### config.mk
export PLATFORM = asap7
export DESIGN_NAME = apb_cmd_sequencer
export DESIGN_NICKNAME = d
export VERILOG_FILES = /design/src/rtl/apb_cmd_sequencer.sv
export SDC_FILE = /design/constraint.sdc
export NUM_CORES = 1
export LEC_CHECK = 0
export ABC_AREA = 0
export BUFFER_PORTS_ARGS = -buffer_cell BUFx2_ASAP7_75t_R
export CAP_MARGIN = 20
export CORE_MARGIN = 1
export CORE_UTILIZATION = 55
export CORNER = TC
export DETAILED_ROUTE_END_ITERATION = 8
export HOLD_SLACK_MARGIN = 2.0
export PLACE_DENSITY = 0.76
export RECOVER_POWER = 25
export SLEW_MARGIN = 5
export SYNTH_ARGS = -nofsm -noshare
export SYNTH_HDL_FRONTEND = slang
export SYNTH_SLANG_ARGS = --single-unit
### constraint.sdc
# times in ps, capacitances in fF
create_clock -name clk -period 400 [get_ports clk]
set_input_delay 60 -clock clk [delete_from_list [all_inputs] [get_ports clk]]
set_output_delay 60 -clock clk [all_outputs]
set_load 5 [all_outputs]
### src/rtl/apb_cmd_sequencer.sv
// apb_cmd_sequencer: command FIFO -> one-at-a-time issue onto the bridge
// user port -> response FIFO, with a per-transfer watchdog.
module apb_cmd_sequencer #(
  parameter int APB_ADDR_WIDTH = 32,
  parameter int APB_DATA_WIDTH = 32,
  parameter int CMD_DEPTH      = 4,
  parameter int RSP_DEPTH      = 4,
  parameter int TIMEOUT        = 16
) (
  input  logic                          clk,
  input  logic                          rstn,
  input  logic                          cmd_valid,
  output logic                          cmd_ready,
  input  logic                          cmd_write,
  input  logic [APB_ADDR_WIDTH-1:0]     cmd_addr,
  input  logic [APB_DATA_WIDTH-1:0]     cmd_wdata,
  input  logic [APB_DATA_WIDTH/8-1:0]   cmd_strb,
  input  logic [2:0]                    cmd_prot,
  input  logic                          cmd_inj_err,
  output logic                          rsp_valid,
  input  logic                          rsp_ready,
  output logic [APB_DATA_WIDTH-1:0]     rsp_rdata,
  output logic                          rsp_write,
  output logic                          rsp_error,
  output logic                          rsp_timeout,
  output logic                          m_sel,
  output logic                          m_write,
  output logic [APB_ADDR_WIDTH-1:0]     m_addr,
  output logic [APB_DATA_WIDTH-1:0]     m_wdata,
  output logic [APB_DATA_WIDTH/8-1:0]   m_strb,
  output logic [2:0]                    m_prot,
  output logic                          m_other_error,
  input  logic                          m_ready,
  input  logic [APB_DATA_WIDTH-1:0]     m_rdata,
  input  logic                          m_master_error,
  output logic                          busy
);
  localparam int SW  = APB_DATA_WIDTH/8;
  localparam int CAW = $clog2(CMD_DEPTH);
  localparam int RAW = $clog2(RSP_DEPTH);
  localparam int TW  = $clog2(TIMEOUT+1);

  typedef struct packed {
    logic                      write;
    logic [APB_ADDR_WIDTH-1:0] addr;
    logic [APB_DATA_WIDTH-1:0] wdata;
    logic [SW-1:0]             strb;
    logic [2:0]                prot;
    logic                      inj_err;
  } cmd_t;

  typedef struct packed {
    logic [APB_DATA_WIDTH-1:0] rdata;
    logic                      write;
    logic                      error;
    logic                      timeout;
  } rsp_t;

  typedef enum logic [1:0] {IDLE, ACTIVE, GAP} state_t;

  state_t        state, state_nxt;
  cmd_t          cmd_mem [CMD_DEPTH];
  rsp_t          rsp_mem [RSP_DEPTH];
  logic [CAW:0]  cmd_wp, cmd_rp;
  logic [RAW:0]  rsp_wp, rsp_rp;
  logic [TW-1:0] wdog;
  cmd_t          cmd_in, cmd_head;
  rsp_t          rsp_in, rsp_head;
  logic          cmd_full, cmd_empty, rsp_full, rsp_empty;
  logic          cmd_push, cmd_pop, rsp_push, rsp_pop;

  // Extra MSB on each pointer separates full from empty.
  assign cmd_empty = (cmd_wp == cmd_rp);
  assign cmd_full  = (cmd_wp[CAW] != cmd_rp[CAW]) && (cmd_wp[CAW-1:0] == cmd_rp[CAW-1:0]);
  assign rsp_empty = (rsp_wp == rsp_rp);
  assign rsp_full  = (rsp_wp[RAW] != rsp_rp[RAW]) && (rsp_wp[RAW-1:0] == rsp_rp[RAW-1:0]);

  assign cmd_ready = ~cmd_full;
  assign cmd_push  = cmd_valid & ~cmd_full;
  assign rsp_valid = ~rsp_empty;
  assign rsp_pop   = rsp_valid & rsp_ready;
  assign busy      = (state != IDLE) | ~cmd_empty | ~rsp_empty;

  // Reads never carry strobes into the FIFO.
  assign cmd_in   = '{write: cmd_write, addr: cmd_addr, wdata: cmd_wdata,
                      strb: cmd_write ? cmd_strb : '0, prot: cmd_prot, inj_err: cmd_inj_err};
  assign cmd_head = cmd_mem[cmd_rp[CAW-1:0]];
  assign rsp_head = rsp_mem[rsp_rp[RAW-1:0]];

  // Response head is shown only while valid so stale storage never leaks out.
  assign {rsp_rdata, rsp_write, rsp_error, rsp_timeout} = rsp_valid ? rsp_head : '0;

  // FIFO storage; no reset needed since pointers gate visibility.
  always_ff @(posedge clk) begin
    if (cmd_push) cmd_mem[cmd_wp[CAW-1:0]] <= cmd_in;
    if (rsp_push) rsp_mem[rsp_wp[RAW-1:0]] <= rsp_in;
  end

  // FIFO pointers.
  always_ff @(posedge clk or negedge rstn) begin
    if (!rstn) begin
      cmd_wp <= '0;
      cmd_rp <= '0;
      rsp_wp <= '0;
      rsp_rp <= '0;
    end else begin
      if (cmd_push) cmd_wp <= cmd_wp + (CAW+1)'(1);
      if (cmd_pop)  cmd_rp <= cmd_rp + (CAW+1)'(1);
      if (rsp_push) rsp_wp <= rsp_wp + (RAW+1)'(1);
      if (rsp_pop)  rsp_rp <= rsp_rp + (RAW+1)'(1);
    end
  end

  // State register.
  always_ff @(posedge clk or negedge rstn) begin
    if (!rstn) state <= IDLE;
    else       state <= state_nxt;
  end

  // Next state, issue and completion decisions. Issue waits for response
  // space so a completion always has a slot; m_ready beats the watchdog.
  always_comb begin
    state_nxt = state;
    cmd_pop   = 1'b0;
    rsp_push  = 1'b0;
    rsp_in    = '0;
    case (state)
      IDLE: if (!cmd_empty && !rsp_full) begin
        cmd_pop   = 1'b1;
        state_nxt = ACTIVE;
      end
      ACTIVE: if (m_ready) begin
        rsp_push      = 1'b1;
        rsp_in.rdata  = m_write ? '0 : m_rdata;
        rsp_in.write  = m_write;
        rsp_in.error  = m_master_error;
        state_nxt     = GAP;
      end else if (wdog == TW'(TIMEOUT-1)) begin
        rsp_push       = 1'b1;
        rsp_in.write   = m_write;
        rsp_in.timeout = 1'b1;
        state_nxt      = GAP;
      end
      GAP:     state_nxt = IDLE;
      default: state_nxt = IDLE;
    endcase
  end

  // Request registers and watchdog; wdog holds the count of m_sel cycles already elapsed.
  always_ff @(posedge clk or negedge rstn) begin
    if (!rstn) begin
      m_sel         <= 1'b0;
      m_write       <= 1'b0;
      m_addr        <= '0;
      m_wdata       <= '0;
      m_strb        <= '0;
      m_prot        <= '0;
      m_other_error <= 1'b0;
      wdog          <= '0;
    end else begin
      wdog <= (state == ACTIVE) ? wdog + TW'(1) : '0;
      if (cmd_pop) begin
        m_sel         <= 1'b1;
        m_write       <= cmd_head.write;
        m_addr        <= cmd_head.addr;
        m_wdata       <= cmd_head.wdata;
        m_strb        <= cmd_head.strb;
        m_prot        <= cmd_head.prot;
        m_other_error <= cmd_head.inj_err;
      end else if (rsp_push) begin
        m_sel <= 1'b0;
      end
    end
  end
endmodule
# After elaboration in Yosys (flattened, before gate mapping)
# Memories as Yosys holds them, arrays and structs flattened. A register that Yosys moved wholly into a read port is not among the register bits.
# Cells that the tools add are included.
# word_totals
reg_bits,20
mem_bits_rw,432
input_bits,111
out_inout_bits,112
wordCells,66
memories,2
# memory_table
memory,depth,word_bits,read_ports,rd_clocked_by_memory_dff,write_ports,line_no,source
cmd_mem,4,73,1,1,1,62,cmd_t cmd_mem [CMD_DEPTH];
rsp_mem,4,35,1,0,1,63,rsp_t rsp_mem [RSP_DEPTH];
# op_classes
add_sub_neg,5
n_eq_ne,10
muxes,25
bitwise,7
reduce_logical,10
# op_table
op,n
$mux W35,2
$mux W32,2
$mux W1,15
$add A3 B1 Y3 const B,4
$eq A3 B3 Y1,2
$mux W2,3
$add A5 B1 Y5 const B,1
$eq A5 B4 Y1 const B,1
$mux W5,1
$eq A2 B2 Y1,2
$mux W4,1
$pmux W2 S2,1
$reduce_bool A2 Y1,2
$logic_and A1 B1 Y1,3
$logic_not A1 Y1,3
$ne A3 B3 Y1 const B,1
$not A1 Y1,3
$and A1 B1 Y1,2
$eq A2 B1 Y1 const B,1
$logic_not A2 Y1,1
$ne A1 B1 Y1,2
$ne A2 B2 Y1 const B,1
$or A1 B1 Y1,2
$reduce_and A2 Y1,1

# Depth between registers and ports, before layout
# Gate-level depths: netlist of run 1.
# logic_depth
word_depth,7
mapped_depth,7
mapped_depth_nobuf,4

# Worst setup path before layout of run 1
# Ideal clock, no wire load.
# synth_timing
path_kind,register to output
startpoint,register rsp_wp[0]
endpoint,output port rsp_rdata[22]
t_arrival_ps,248.2
setup_slack_ps,91.8
stages_incl_launch_ff,7
n_path_buf,3
cell_sequence,DFFASRHQNx1 > BUFx2 > XNOR2x1 > NAND3x1 > BUFx2 > BUFx2 > OA21x2
# synth_via
elab_chain_len,2
# synth_rtl
item,line_no,source
start: declaration,65,"logic [RAW:0] rsp_wp, rsp_rp;"
start signal: assignment,109,if (rsp_push) rsp_wp <= rsp_wp + (RAW+1)'(1);
$eq A3 B3 Y1,75,assign rsp_empty = (rsp_wp == rsp_rp);
$mux W35,91,"assign {rsp_rdata, rsp_write, rsp_error, rsp_timeout} = rsp_valid ? rsp_head : '0;"
end: declaration,22,"output logic [APB_DATA_WIDTH-1:0] rsp_rdata,"
# Every way passes these cells.

# Worst setup path after layout of run 1
# layout_timing
startpoint,register rsp_rp[0]
endpoint,output port rsp_rdata[24]
# layout_via
elab_chain_len,2
word_cells_on_any_way,3
# layout_rtl
item,line_no,source
start: declaration,65,
start signal: assignment,110,if (rsp_pop) rsp_rp <= rsp_rp + (RAW+1)'(1);
$mem_v2 Z4 W35 or $eq A3 B3 Y1 (tied branches),--,
$mux W35 (*),91,
# Every way passes the cells marked *; elsewhere a longest branch is shown, timed or not.

==> results of run 1 <==
[synthesized netlist by cell type (41+ instances only)]
master | instances | share of area, %
AO21x1 | 95 | 2.3
BUFx3 | 41 | 0.98
OR4x1 | 80 | 2.2
DFFHQNx1 | 432 | 35
AND3x1 | 177 | 4.2
NAND2x1 | 390 | 9.4
AO21x2 | 60 | 1.7
AOI21x1 | 55 | 1.8
OAI21x1 | 82 | 2.6
OAI22x1 | 147 | 5.9
OR3x1 | 74 | 1.8
OA211x2 | 217 | 6.9
BUFx2 | 166 | 3.3
OA21x2 | 141 | 3.9
INVx1 | 383 | 4.6
DFFASRHQNx1 | 93 | 9.7
[routing by layer]
metal	up-vias	share of wire [%]
M7	-	0
M6	0	0
M5	2	1.9
M4	183	12
M3	1953	50
M2	14360	35
M1	9777	-
[cells by family after synthesis]
logic type,after synthesis,share of synthesized area [%]
compound gates,803,25.32
simple gates,756,18.68
buf+inv,627,10.81
flops,525,44.20
xor+xnor,22,0.9792
other cells,1,0.01199
[stage by stage]
step	cells	cell area, um2	util, %	setup WS, ps	setup TNS, ps
2_1_floorplan	2826	368.8	-	91.81	0
3_3_place_gp	3094	376.1	57.05	31.14	0
3_5_place_dp	3094	376.1	57.05	30.35	0
4_1_cts	3312	401.1	60.84	-2.416	-13.17
5_1_grt	3326	403.0	61.12	-17.07	-494.7
6_report	3326	403.0	61.12	-0.9581	-1.596
[where the power goes]
part / internal (uW) / switching, uW / leakage [uW]
clock network: 566 / 539 / 0.0172
registers: 2980 / 489 / 0.115
logic: 2240 / 2770 / 0.190
total: 5790 / 3800 / 0.322
[layout make-up]
class                   count  area [um2]
inverters                 383       16.81
clock inverters             7      0.7582
clock buffers              46       10.92
well taps                 238       6.940
repair buffers            453       38.05
tie cells                  93       4.068
flip-flops and latches    525       161.2
multi-input cells        1581       164.2
fillers                  3302       256.3
[registers in the layout (all words and copies together), names as in the netlist]
| register | cells |
|---|---|
| cmd_mem | 292 |
| rsp_mem | 140 |
| m_addr | 32 |
| m_wdata | 32 |
| wdog | 5 |
| m_strb | 4 |
| cmd_rp | 3 |
| cmd_wp | 3 |
| m_prot | 3 |
| rsp_rp | 3 |
| rsp_wp | 3 |
| state | 2 |
| m_other_error | 1 |
| m_sel | 1 |
| m_write | 1 |
[how the worst max path moves through the flow]
| stage | startpoint | to | slack (ps) | cells after the start |
|---|---|---|---|---|
| 2_1_floorplan | rsp_wp[0] | rsp_rdata[22] | 92 | 6 |
| 3_3_place_gp | cmd_wp[1] | cmd_mem[3][70] | 31 | 6 |
| 5_1_grt | rsp_rp[0] | rsp_rdata[30] | -17 | 6 |
| 6_report | rsp_rp[0] | rsp_rdata[24] | -1 | 6 |
| 3_5_place_dp | cmd_wp[1] | cmd_mem[3][37] | 30 | 6 |
| 4_1_cts | rsp_rp[0] | rsp_rdata[23] | -2 | 6 |
[repair_timing]
item | in CTS | in global routing
resized for setup | 13 | 7
gates cloned | 5 | 2
hold buffers | 152 | 11
setup buffers | 8 | 0
hold endpoints to repair | 375 | 18
pin swaps | 1 | 0
endpoints found under the setup margin | 36 | 54
[worst min-delay path, stage by stage]
cell and delay, ps:
BUFx2 15, BUFx2 21, NAND2x1 12, OAI22x1 10
==> impl_metrics.py, run 1 <==
metrics = {
    "status": {
        "status": "finished with violations",
        "violations": "negative setup slack",
    },
    "final_layout": {
        "diodes": 0,
        "drive_gt1_share_pct": 31.25,
        "area_growth_pct": 10.47,
        "final_cell_mix": "DFFHQNx1 (432), BUFx2 (392), NAND2x1 (390), INVx1 (380), OA211x2 (217)",
        "fin_nets": 3177,
        "mostFrequentLayoutCell": "DFFHQNx1",
    },
    "global_routing": {
        "grt_max_degree": 295,
        "use_m2_pct": 30.14,
        "grt_pass1_wl_um": 12650,
        "use_m3_pct": 26.69,
        "grt-ovfl-total": 0,
        "grt_usage_pct": 12.50,
        "first_global_vias": 23930,
        "grt_util_m4_pct": 2.206,
        "busiest_layer": "M2",
    },
    "critical_path": {
        "arrival_ps": 341,
        "cp.required_ps": 340,
        "path_buf_inv": 3,
        "rr_endpoint": "cmd_mem[1][11]",
        "crit_type": "flip-flop to output pin",
        "crit_slowest_cell": "DFFASRHQNx1",
        "r2r_start": "cmd_wp[0]",
        "slowest_delay_ps": 65,
        "r2r_slack_ps": 12,
        "path_delay_family": "buffers and inverters",
        "reg2reg_depth": 5,
        "crit_fanout": 10,
        "critPathLaunchType": "flip-flop",
        "critical_path.endpoint_type": "output pin",
        "cp_cell_sequence": "BUFx3 -> XNOR2x1 -> NAND3x2 -> BUFx4f -> OA21x2 -> BUFx2",
    },
    "worst_hold_path": {
        "holdPathEnd": "cmd_mem[3][64]",
        "hold_class": "primary input to flip-flop",
        "hold_path.startpoint": "cmd_addr[24]",
        "worstHoldPathCells": 4,
    },
    "timing": {
        "max_freq_ghz": 2.494,
        "post-route-period-util_pct": 100.2,
        "fin_ws_ps": -0.9581,
        "worst_pin_slew_ps": 241.0,
        "fin_crit_ps": 401.0,
        "setup_viol": 2,
        "finalHoldViolations": 0,
        "skew_ps": 10.67,
        "slew_viol_final": 0,
        "whs_ps": 4.126,
        "rsz0062_at_grt": "yes",
        "relSlewSlack_pct": 24.68,
    },
    "logic_synthesis": {
        "synthesis.area_um2": 364.8,
        "syn_area_per_cell_um2": 0.1334,
        "synth_cells": 2734,
        "synth_warnings": 1,
        "synth_cell_types": 38,
        "ys.flop_type": "DFFHQNx1",
        "synth-async-reset-ratio_pct": 17.71,
        "ys_seq_area_share_pct": 44.20,
        "ys_ff_latch": 525,
    },
    "place": {
        "post-dp-hpwl_um": 4777,
        "io_buffer_count": 222,
        "place_congestion": 0.5572,
    },
    "clock_tree": {
        "cts_made_buffers": 29,
        "clk_path_buf_depth": 3,
        "clk_pin_slew_ps": 19,
        "cts_root_buffer": "BUFx8",
        "clock-sinks": 525,
        "htreeDepth": 1,
        "clk_latency_ps": 101,
        "cts_tree": "done",
    },
    "floorplanning": {
        "ios": 223,
        "die_area_um2": 770.2,
        "core-area_um2": 659.3,
        "die_h_um": 27.75,
        "initial_core_util_pct": 55.33,
        "die_x_um": 27.75,
        "rows": 95,
    },
    "flow_run": {
        "drv_cap": 0,
    },
    "drt": {
        "ant_nets": 0,
        "wl_m3_um": 4173,
        "drc": 0,
        "wl_um": 8296,
        "avgRoutedWirePerCell_um": 2.494,
        "first_pass_iters": 4,
        "wl_m4_um": 1020,
        "wl_m2_um": 2941,
        "via_count": 26280,
        "viasPerCell": 7.900,
        "drt_first_iter_violations": 655,
    },
    "power_and_ir_drop": {
        "peakVddDrop_uv": 9503,
        "total_power_uw": 9593,
        "leakage_uw": 0.3224,
        "power_density_mw_per_mm2": 23810,
    },
}
No activity file was read; power rests on OpenSTA's default activity.
==> run 2: changes to the inputs <==
--- a/config.mk
+++ b/config.mk
@@ -8,12 +8,14 @@
 export ABC_AREA = 0
 export BUFFER_PORTS_ARGS = -buffer_cell BUFx2_ASAP7_75t_R
 export CAP_MARGIN = 20
+export CELL_PAD_IN_SITES_DETAIL_PLACEMENT = 0
+export CELL_PAD_IN_SITES_GLOBAL_PLACEMENT = 1
 export CORE_MARGIN = 1
-export CORE_UTILIZATION = 55
+export CORE_UTILIZATION = 49
 export CORNER = TC
 export DETAILED_ROUTE_END_ITERATION = 8
 export HOLD_SLACK_MARGIN = 2.0
-export PLACE_DENSITY = 0.76
+export PLACE_DENSITY_LB_ADDON = 0.1
 export RECOVER_POWER = 25
 export SLEW_MARGIN = 5
 export SYNTH_ARGS = -nofsm -noshare
==> constraint.sdc (replaced) <==
# times in ps, capacitances in fF
create_clock -name clk -period 370 [get_ports clk]
set_input_delay 55.5 -clock clk [delete_from_list [all_inputs] [get_ports clk]]
set_output_delay 55.5 -clock clk [all_outputs]
set_load 5 [all_outputs]
==> impl_metrics.py, run 2 (synthesis gave the netlist of run 1 again) <==
metrics = {
    "status": {
        "status": "finished with violations",
        "violations": "negative setup slack",
    },
    "clock_tree": {
        "cts_made_buffers": 30,
        "clk_path_buf_depth": 3,
        "clk_pin_slew_ps": 17,
        "htreeDepth": 1,
        "cts_root_buffer": "BUFx8",
        "clock-sinks": 525,
        "cts_tree": "done",
        "clk_latency_ps": 106,
    },
    "timing": {
        "finalHoldViolations": 0,
        "skew_ps": 13.97,
        "rsz0062_at_grt": "yes",
        "setup_viol": 51,
        "fin_ws_ps": -34.17,
        "post-route-period-util_pct": 109.2,
        "max_freq_ghz": 2.474,
        "relSlewSlack_pct": 16.27,
        "slew_viol_final": 0,
        "worst_pin_slew_ps": 268.0,
        "fin_crit_ps": 404.2,
    },
    "drt": {
        "viasPerCell": 7.781,
        "avgRoutedWirePerCell_um": 2.566,
        "ant_nets": 0,
        "drc": 0,
        "wl_um": 8750,
        "via_count": 26530,
        "first_pass_iters": 4,
        "drt_first_iter_violations": 549,
    },
    "final_layout": {
        "stdcell_count": 3410,
        "fin_util_pct": 56.38,
        "mostFrequentLayoutCell": "DFFHQNx1",
        "final_cell_mix": "DFFHQNx1 (432), BUFx2 (410), INVx1 (381), NAND2x1 (378), OA211x2 (217)",
        "diodes": 0,
        "design_area_um2": 414.3,
        "fin_nets": 3246,
        "drive_gt1_share_pct": 33.14,
        "largest_reg_flops": 292,
        "area_growth_pct": 13.58,
    },
    "floorplanning": {
        "die_h_um": 29.29,
        "core-area_um2": 734.8,
        "die_x_um": 29.29,
        "rows": 100,
        "die_area_um2": 857.6,
        "initial_core_util_pct": 49.64,
        "ios": 223,
    },
    "critical_path": {
        "cpMostUsedCell": "BUFx6f",
        "crit_type": "flip-flop to output pin",
        "arrival_ps": 349,
        "slowest_delay_ps": 61,
        "cp_cell_sequence": "BUFx6f -> BUFx16f -> OA211x2 -> OA21x2 -> BUFx6f",
        "r2r_start": "cmd_rp[1]",
        "crit_slowest_cell": "DFFASRHQNx1",
        "critPathLaunchType": "flip-flop",
        "crit_fanout": 60,
        "timing.critical_path.from": "rsp_rp[0]",
        "cp.required_ps": 315,
        "critical_path.endpoint_type": "output pin",
    },
    "global_routing": {
        "grt_pass1_wl_um": 13290,
        "grt_usage_pct": 11.93,
        "grt-ovfl-total": 0,
        "first_global_vias": 23950,
        "grt_max_degree": 169,
    },
    "power_and_ir_drop": {
        "peakVddDrop_uv": 11760,
        "power_density_mw_per_mm2": 26060,
        "leakage_uw": 0.3401,
        "total_power_uw": 10800,
    },
    "place": {
        "post-dp-hpwl_um": 5075,
        "place_ws_ps": 27.21,
        "placed_cells": 3122,
        "io_buffer_count": 222,
        "dpl_cell_area_um2": 378.2,
        "place_congestion": 0.5509,
    },
    "flow_run": {
        "drv_cap": 0,
    },
    "worst_hold_path": {
        "hold_path.startpoint": "m_rdata[13]",
        "hold_class": "primary input to flip-flop",
    },
}
## run 2: area by class of cell
class | count | area (um2)
Clock buffer | 52 | 13.14
Clock inverter | 4 | 0.3208
Fill cell | 3920 | 320.5
Inverter | 383 | 16.80
Multi-Input combinational cell | 1581 | 164.9
Sequential cell | 525 | 161.2
Tap cell | 251 | 7.319
Tie cell | 93 | 4.068
Timing Repair Buffer | 521 | 46.55
## run 2: repair_timing
item | 4_1_cts | 5_1_grt
pin swaps | 0 | 22
hold buffers | 213 | 3
gates resized for setup | 89 | 57
setup endpoints to repair | 37 | 59
cloned | 2 | 3
setup buffers | 4 | 5
endpoints found under the hold margin | 435 | 3
## run 2: worst paths after layout
path | slack (ps) | depth (start not counted) | to
worst max-delay path | -34 | 5 | rsp_rdata[14]
worst min-delay path | 7 | 4 | rsp_mem[0][16]
worst max register to register | -20 | 6 | m_wdata[12]
worst min register to register | 51 | 1 | rsp_mem[3][31]
max in group asynchronous | 262 | 4 | m_wdata[29]
min in group asynchronous | 45 | 4 | m_write
## run 2: where the power goes
part,total [uW],switching [uW],internal (uW)
logic,5700,3060,2640
registers,3760,533,3220
clock network,1340,603,741
## run 2: per-layer routing
layer	wire, um	global-route usage (%)	vias to the layer above	part of all wire (%)
M1	-	-	9918	-
M3	4249	24.48	1599	49
M2	3473	29.65	14850	40
M4	824	2.243	165	9.4
M5	203	1.765	0	2.3
M6	0	0	0	0
M7	0	0	-	0
## run 2: critical path: cells and delay by family, from the launching register on
family | cells | cell delay, ps
buffers and inverters | 3 | 72
AO/OA/AOI/OAI | 2 | 81
flip-flops | 1 | 61
## run 2: stage by stage
step,setup TNS (ps),hold WS (ps)
floorplan,0,34.34
global placement,0,51.16
detailed placement,0,51.67
CTS,-872.9,2.007
global route,-1197,2.337
finish,-941.1,6.750
==> run 3: changes to the inputs <==
==> constraint.sdc (replaced) <==
# times in ps, capacitances in fF
create_clock -name clk -period 450 [get_ports clk]
set_input_delay 67.5 -clock clk [delete_from_list [all_inputs] [get_ports clk]]
set_output_delay 67.5 -clock clk [all_outputs]
set_load 5 [all_outputs]
==> impl_metrics.py, run 3 (synthesis gave the netlist of run 1 again) <==
metrics = {
    "drt": {
        "wl_m4_um": 796,
        "drc": 0,
        "wl_m3_um": 4103,
        "wl_m2_um": 3446,
        "viasPerCell": 7.843,
        "first_pass_iters": 4,
        "wl_um": 8518,
        "ant_nets": 0,
        "via_count": 25650,
        "drt_first_iter_violations": 488,
        "avgRoutedWirePerCell_um": 2.604,
    },
    "final_layout": {
        "stdcell_count": 3271,
        "drive_gt1_share_pct": 29.67,
        "diodes": 0,
        "mostFrequentLayoutCell": "DFFHQNx1",
        "area_growth_pct": 8.873,
        "fin_nets": 3107,
        "largest_reg_flops": 292,
        "n_fill_cell": 3970,
        "final_cell_mix": "DFFHQNx1 (432), NAND2x1 (390), INVx1 (380), BUFx2 (326), OA211x2 (217)",
    },
    "critical_path": {
        "r2r_start": "wdog[0]",
        "reg2reg_depth": 5,
        "r2r_slack_ps": 56,
        "rr_endpoint": "rsp_mem[2][31]",
        "crit_type": "flip-flop to output pin",
        "cp.required_ps": 383,
        "critPathLaunchType": "flip-flop",
        "arrival_ps": 374,
        "crit_fanout": 39,
        "critical_path.endpoint_type": "output pin",
    },
    "timing": {
        "max_freq_ghz": 2.262,
        "post-route-period-util_pct": 98.22,
        "rsz0062_at_grt": "no",
        "setup_viol": 0,
        "skew_ps": 12.38,
        "worst_pin_slew_ps": 335.1,
        "fin_ws_ps": 8.007,
        "whs_ps": 7.159,
        "setup_tns_ps": 0,
        "finalHoldViolations": 0,
        "fin_crit_ps": 442.0,
        "slew_viol_final": 24,
        "relSlewSlack_pct": -4.733,
    },
    "clock_tree": {
        "clock-sinks": 525,
        "clk_latency_ps": 104,
        "cts_root_buffer": "BUFx8",
        "cts_tree": "done",
        "clk_path_buf_depth": 3,
        "cts_made_buffers": 30,
        "clk_pin_slew_ps": 19,
        "htreeDepth": 1,
    },
    "floorplanning": {
        "ios": 223,
        "core-area_um2": 734.8,
        "rows": 100,
        "die_x_um": 29.29,
        "die_h_um": 29.29,
        "initial_core_util_pct": 49.64,
        "die_area_um2": 857.6,
    },
    "worst_hold_path": {
        "hold_path.startpoint": "cmd_prot[0]",
        "worstHoldPathCells": 4,
        "holdPathEnd": "cmd_mem[1][1]",
        "hold_class": "primary input to flip-flop",
    },
    "place": {
        "post-dp-hpwl_um": 4972,
        "placed_cells": 3103,
        "io_buffer_count": 222,
        "place_congestion": 0.5400,
        "place_ws_ps": 83.72,
    },
    "power_and_ir_drop": {
        "combPwrFrac_pct": 51.5,
        "leakage_uw": 0.3153,
        "netSwitchingFraction_pct": 39.59,
        "power_density_mw_per_mm2": 21460,
        "pwr-share-clk_pct": 12.3,
        "power.internal_uw": 5149,
        "p_sw_uw": 3375,
        "peakVddDrop_uv": 10290,
        "pwr-share-seq_pct": 36.1,
    },
    "status": {
        "violations": "max-slew violations",
        "status": "finished with violations",
    },
    "global_routing": {
        "grt-ovfl-total": 0,
        "grt_max_degree": 163,
        "grt_pass1_wl_um": 12820,
        "grt_usage_pct": 11.46,
        "first_global_vias": 23170,
    },
    "flow_run": {
        "drv_cap": 0,
    },
}
-- run 3: cell types whose count changed in the layout (fill, tap and decap cells not counted), moves of 2 or more --
cell / previous run / this run
BUFx3: 29 / 34
INVx3: 3 / 10
INVx4: 2 / 0
BUFx2: 410 / 326
BUFx24: 5 / 2
BUFx10: 16 / 7
NAND2x2: 15 / 3
BUFx6f: 71 / 17
NAND2x1: 378 / 390
-- run 3: worst max-delay path, cell delays in order (launching register included) --
cell         delay, ps
DFFASRHQNx1         80
XNOR2x1             35
NAND3x1             27
BUFx10              31
OA21x2              36
BUFx2               27
-- run 3: how the worst max path moves through the flow --
stage | from | to | cells past startpoint
3_5_place_dp | cmd_wp[1] | cmd_mem[0][2] | 6
6_report | rsp_rp[1] | rsp_rdata[21] | 5
3_3_place_gp | cmd_wp[1] | cmd_mem[0][3] | 6
2_1_floorplan | rsp_wp[0] | rsp_rdata[22] | 6
5_1_grt | rsp_rp[1] | rsp_rdata[21] | 5
4_1_cts | rsp_rp[1] | rsp_rdata[29] | 5
-- run 3: power by group through the flow --
stage	sequential, uW	combinational (uW)	clock (uW)
after floorplan	3090	3840	0
after global placement	3130	4280	0
after detailed placement	3140	4320	0
after CTS	3090	4360	1060
after global routing	3120	4590	1100
final	3080	4390	1050
-- run 3: timing repair --
item                                    4_1_cts  5_1_grt
hold buffers                                 98        8
hold endpoints to repair                    309       10
gates resized for setup                       4       13
pin swaps                                     0       13
setup buffers                                 2        3
cloned                                        0        1
endpoints found under the setup margin       35       27
-- run 3: layer usage --
metal	GRT usage, %	part of all wire (%)
M7	0	0
M6	0	0
M5	1.631	2.0
M4	2.052	9.3
M3	23.41	48
M2	28.77	40
-- run 3: layout make-up --
| class | instances | area (um2) | share of cell area, % |
|---|---|---|---|
| tap | 251 | 7.319 | 1.843 |
| tie | 93 | 4.068 | 1.024 |
| timing repair buffer | 382 | 30.90 | 7.779 |
| multi-input combinational | 1581 | 164.1 | 41.31 |
| inverter | 383 | 16.81 | 4.233 |
| clock buffer | 45 | 11.68 | 2.941 |
| sequential | 525 | 161.2 | 40.59 |
| clock inverter | 11 | 1.079 | 0.2717 |
-- run 3: through the flow --
step | power [uW] | util (%) | cell area (um2)
after floorplan | 6924 | - | 368.8
after global placement | 7408 | 51.13 | 375.7
after detailed placement | 7466 | 51.13 | 375.7
after CTS | 8505 | 53.87 | 395.8
after global routing | 8806 | 54.05 | 397.2
final | 8524 | 54.05 | 397.2
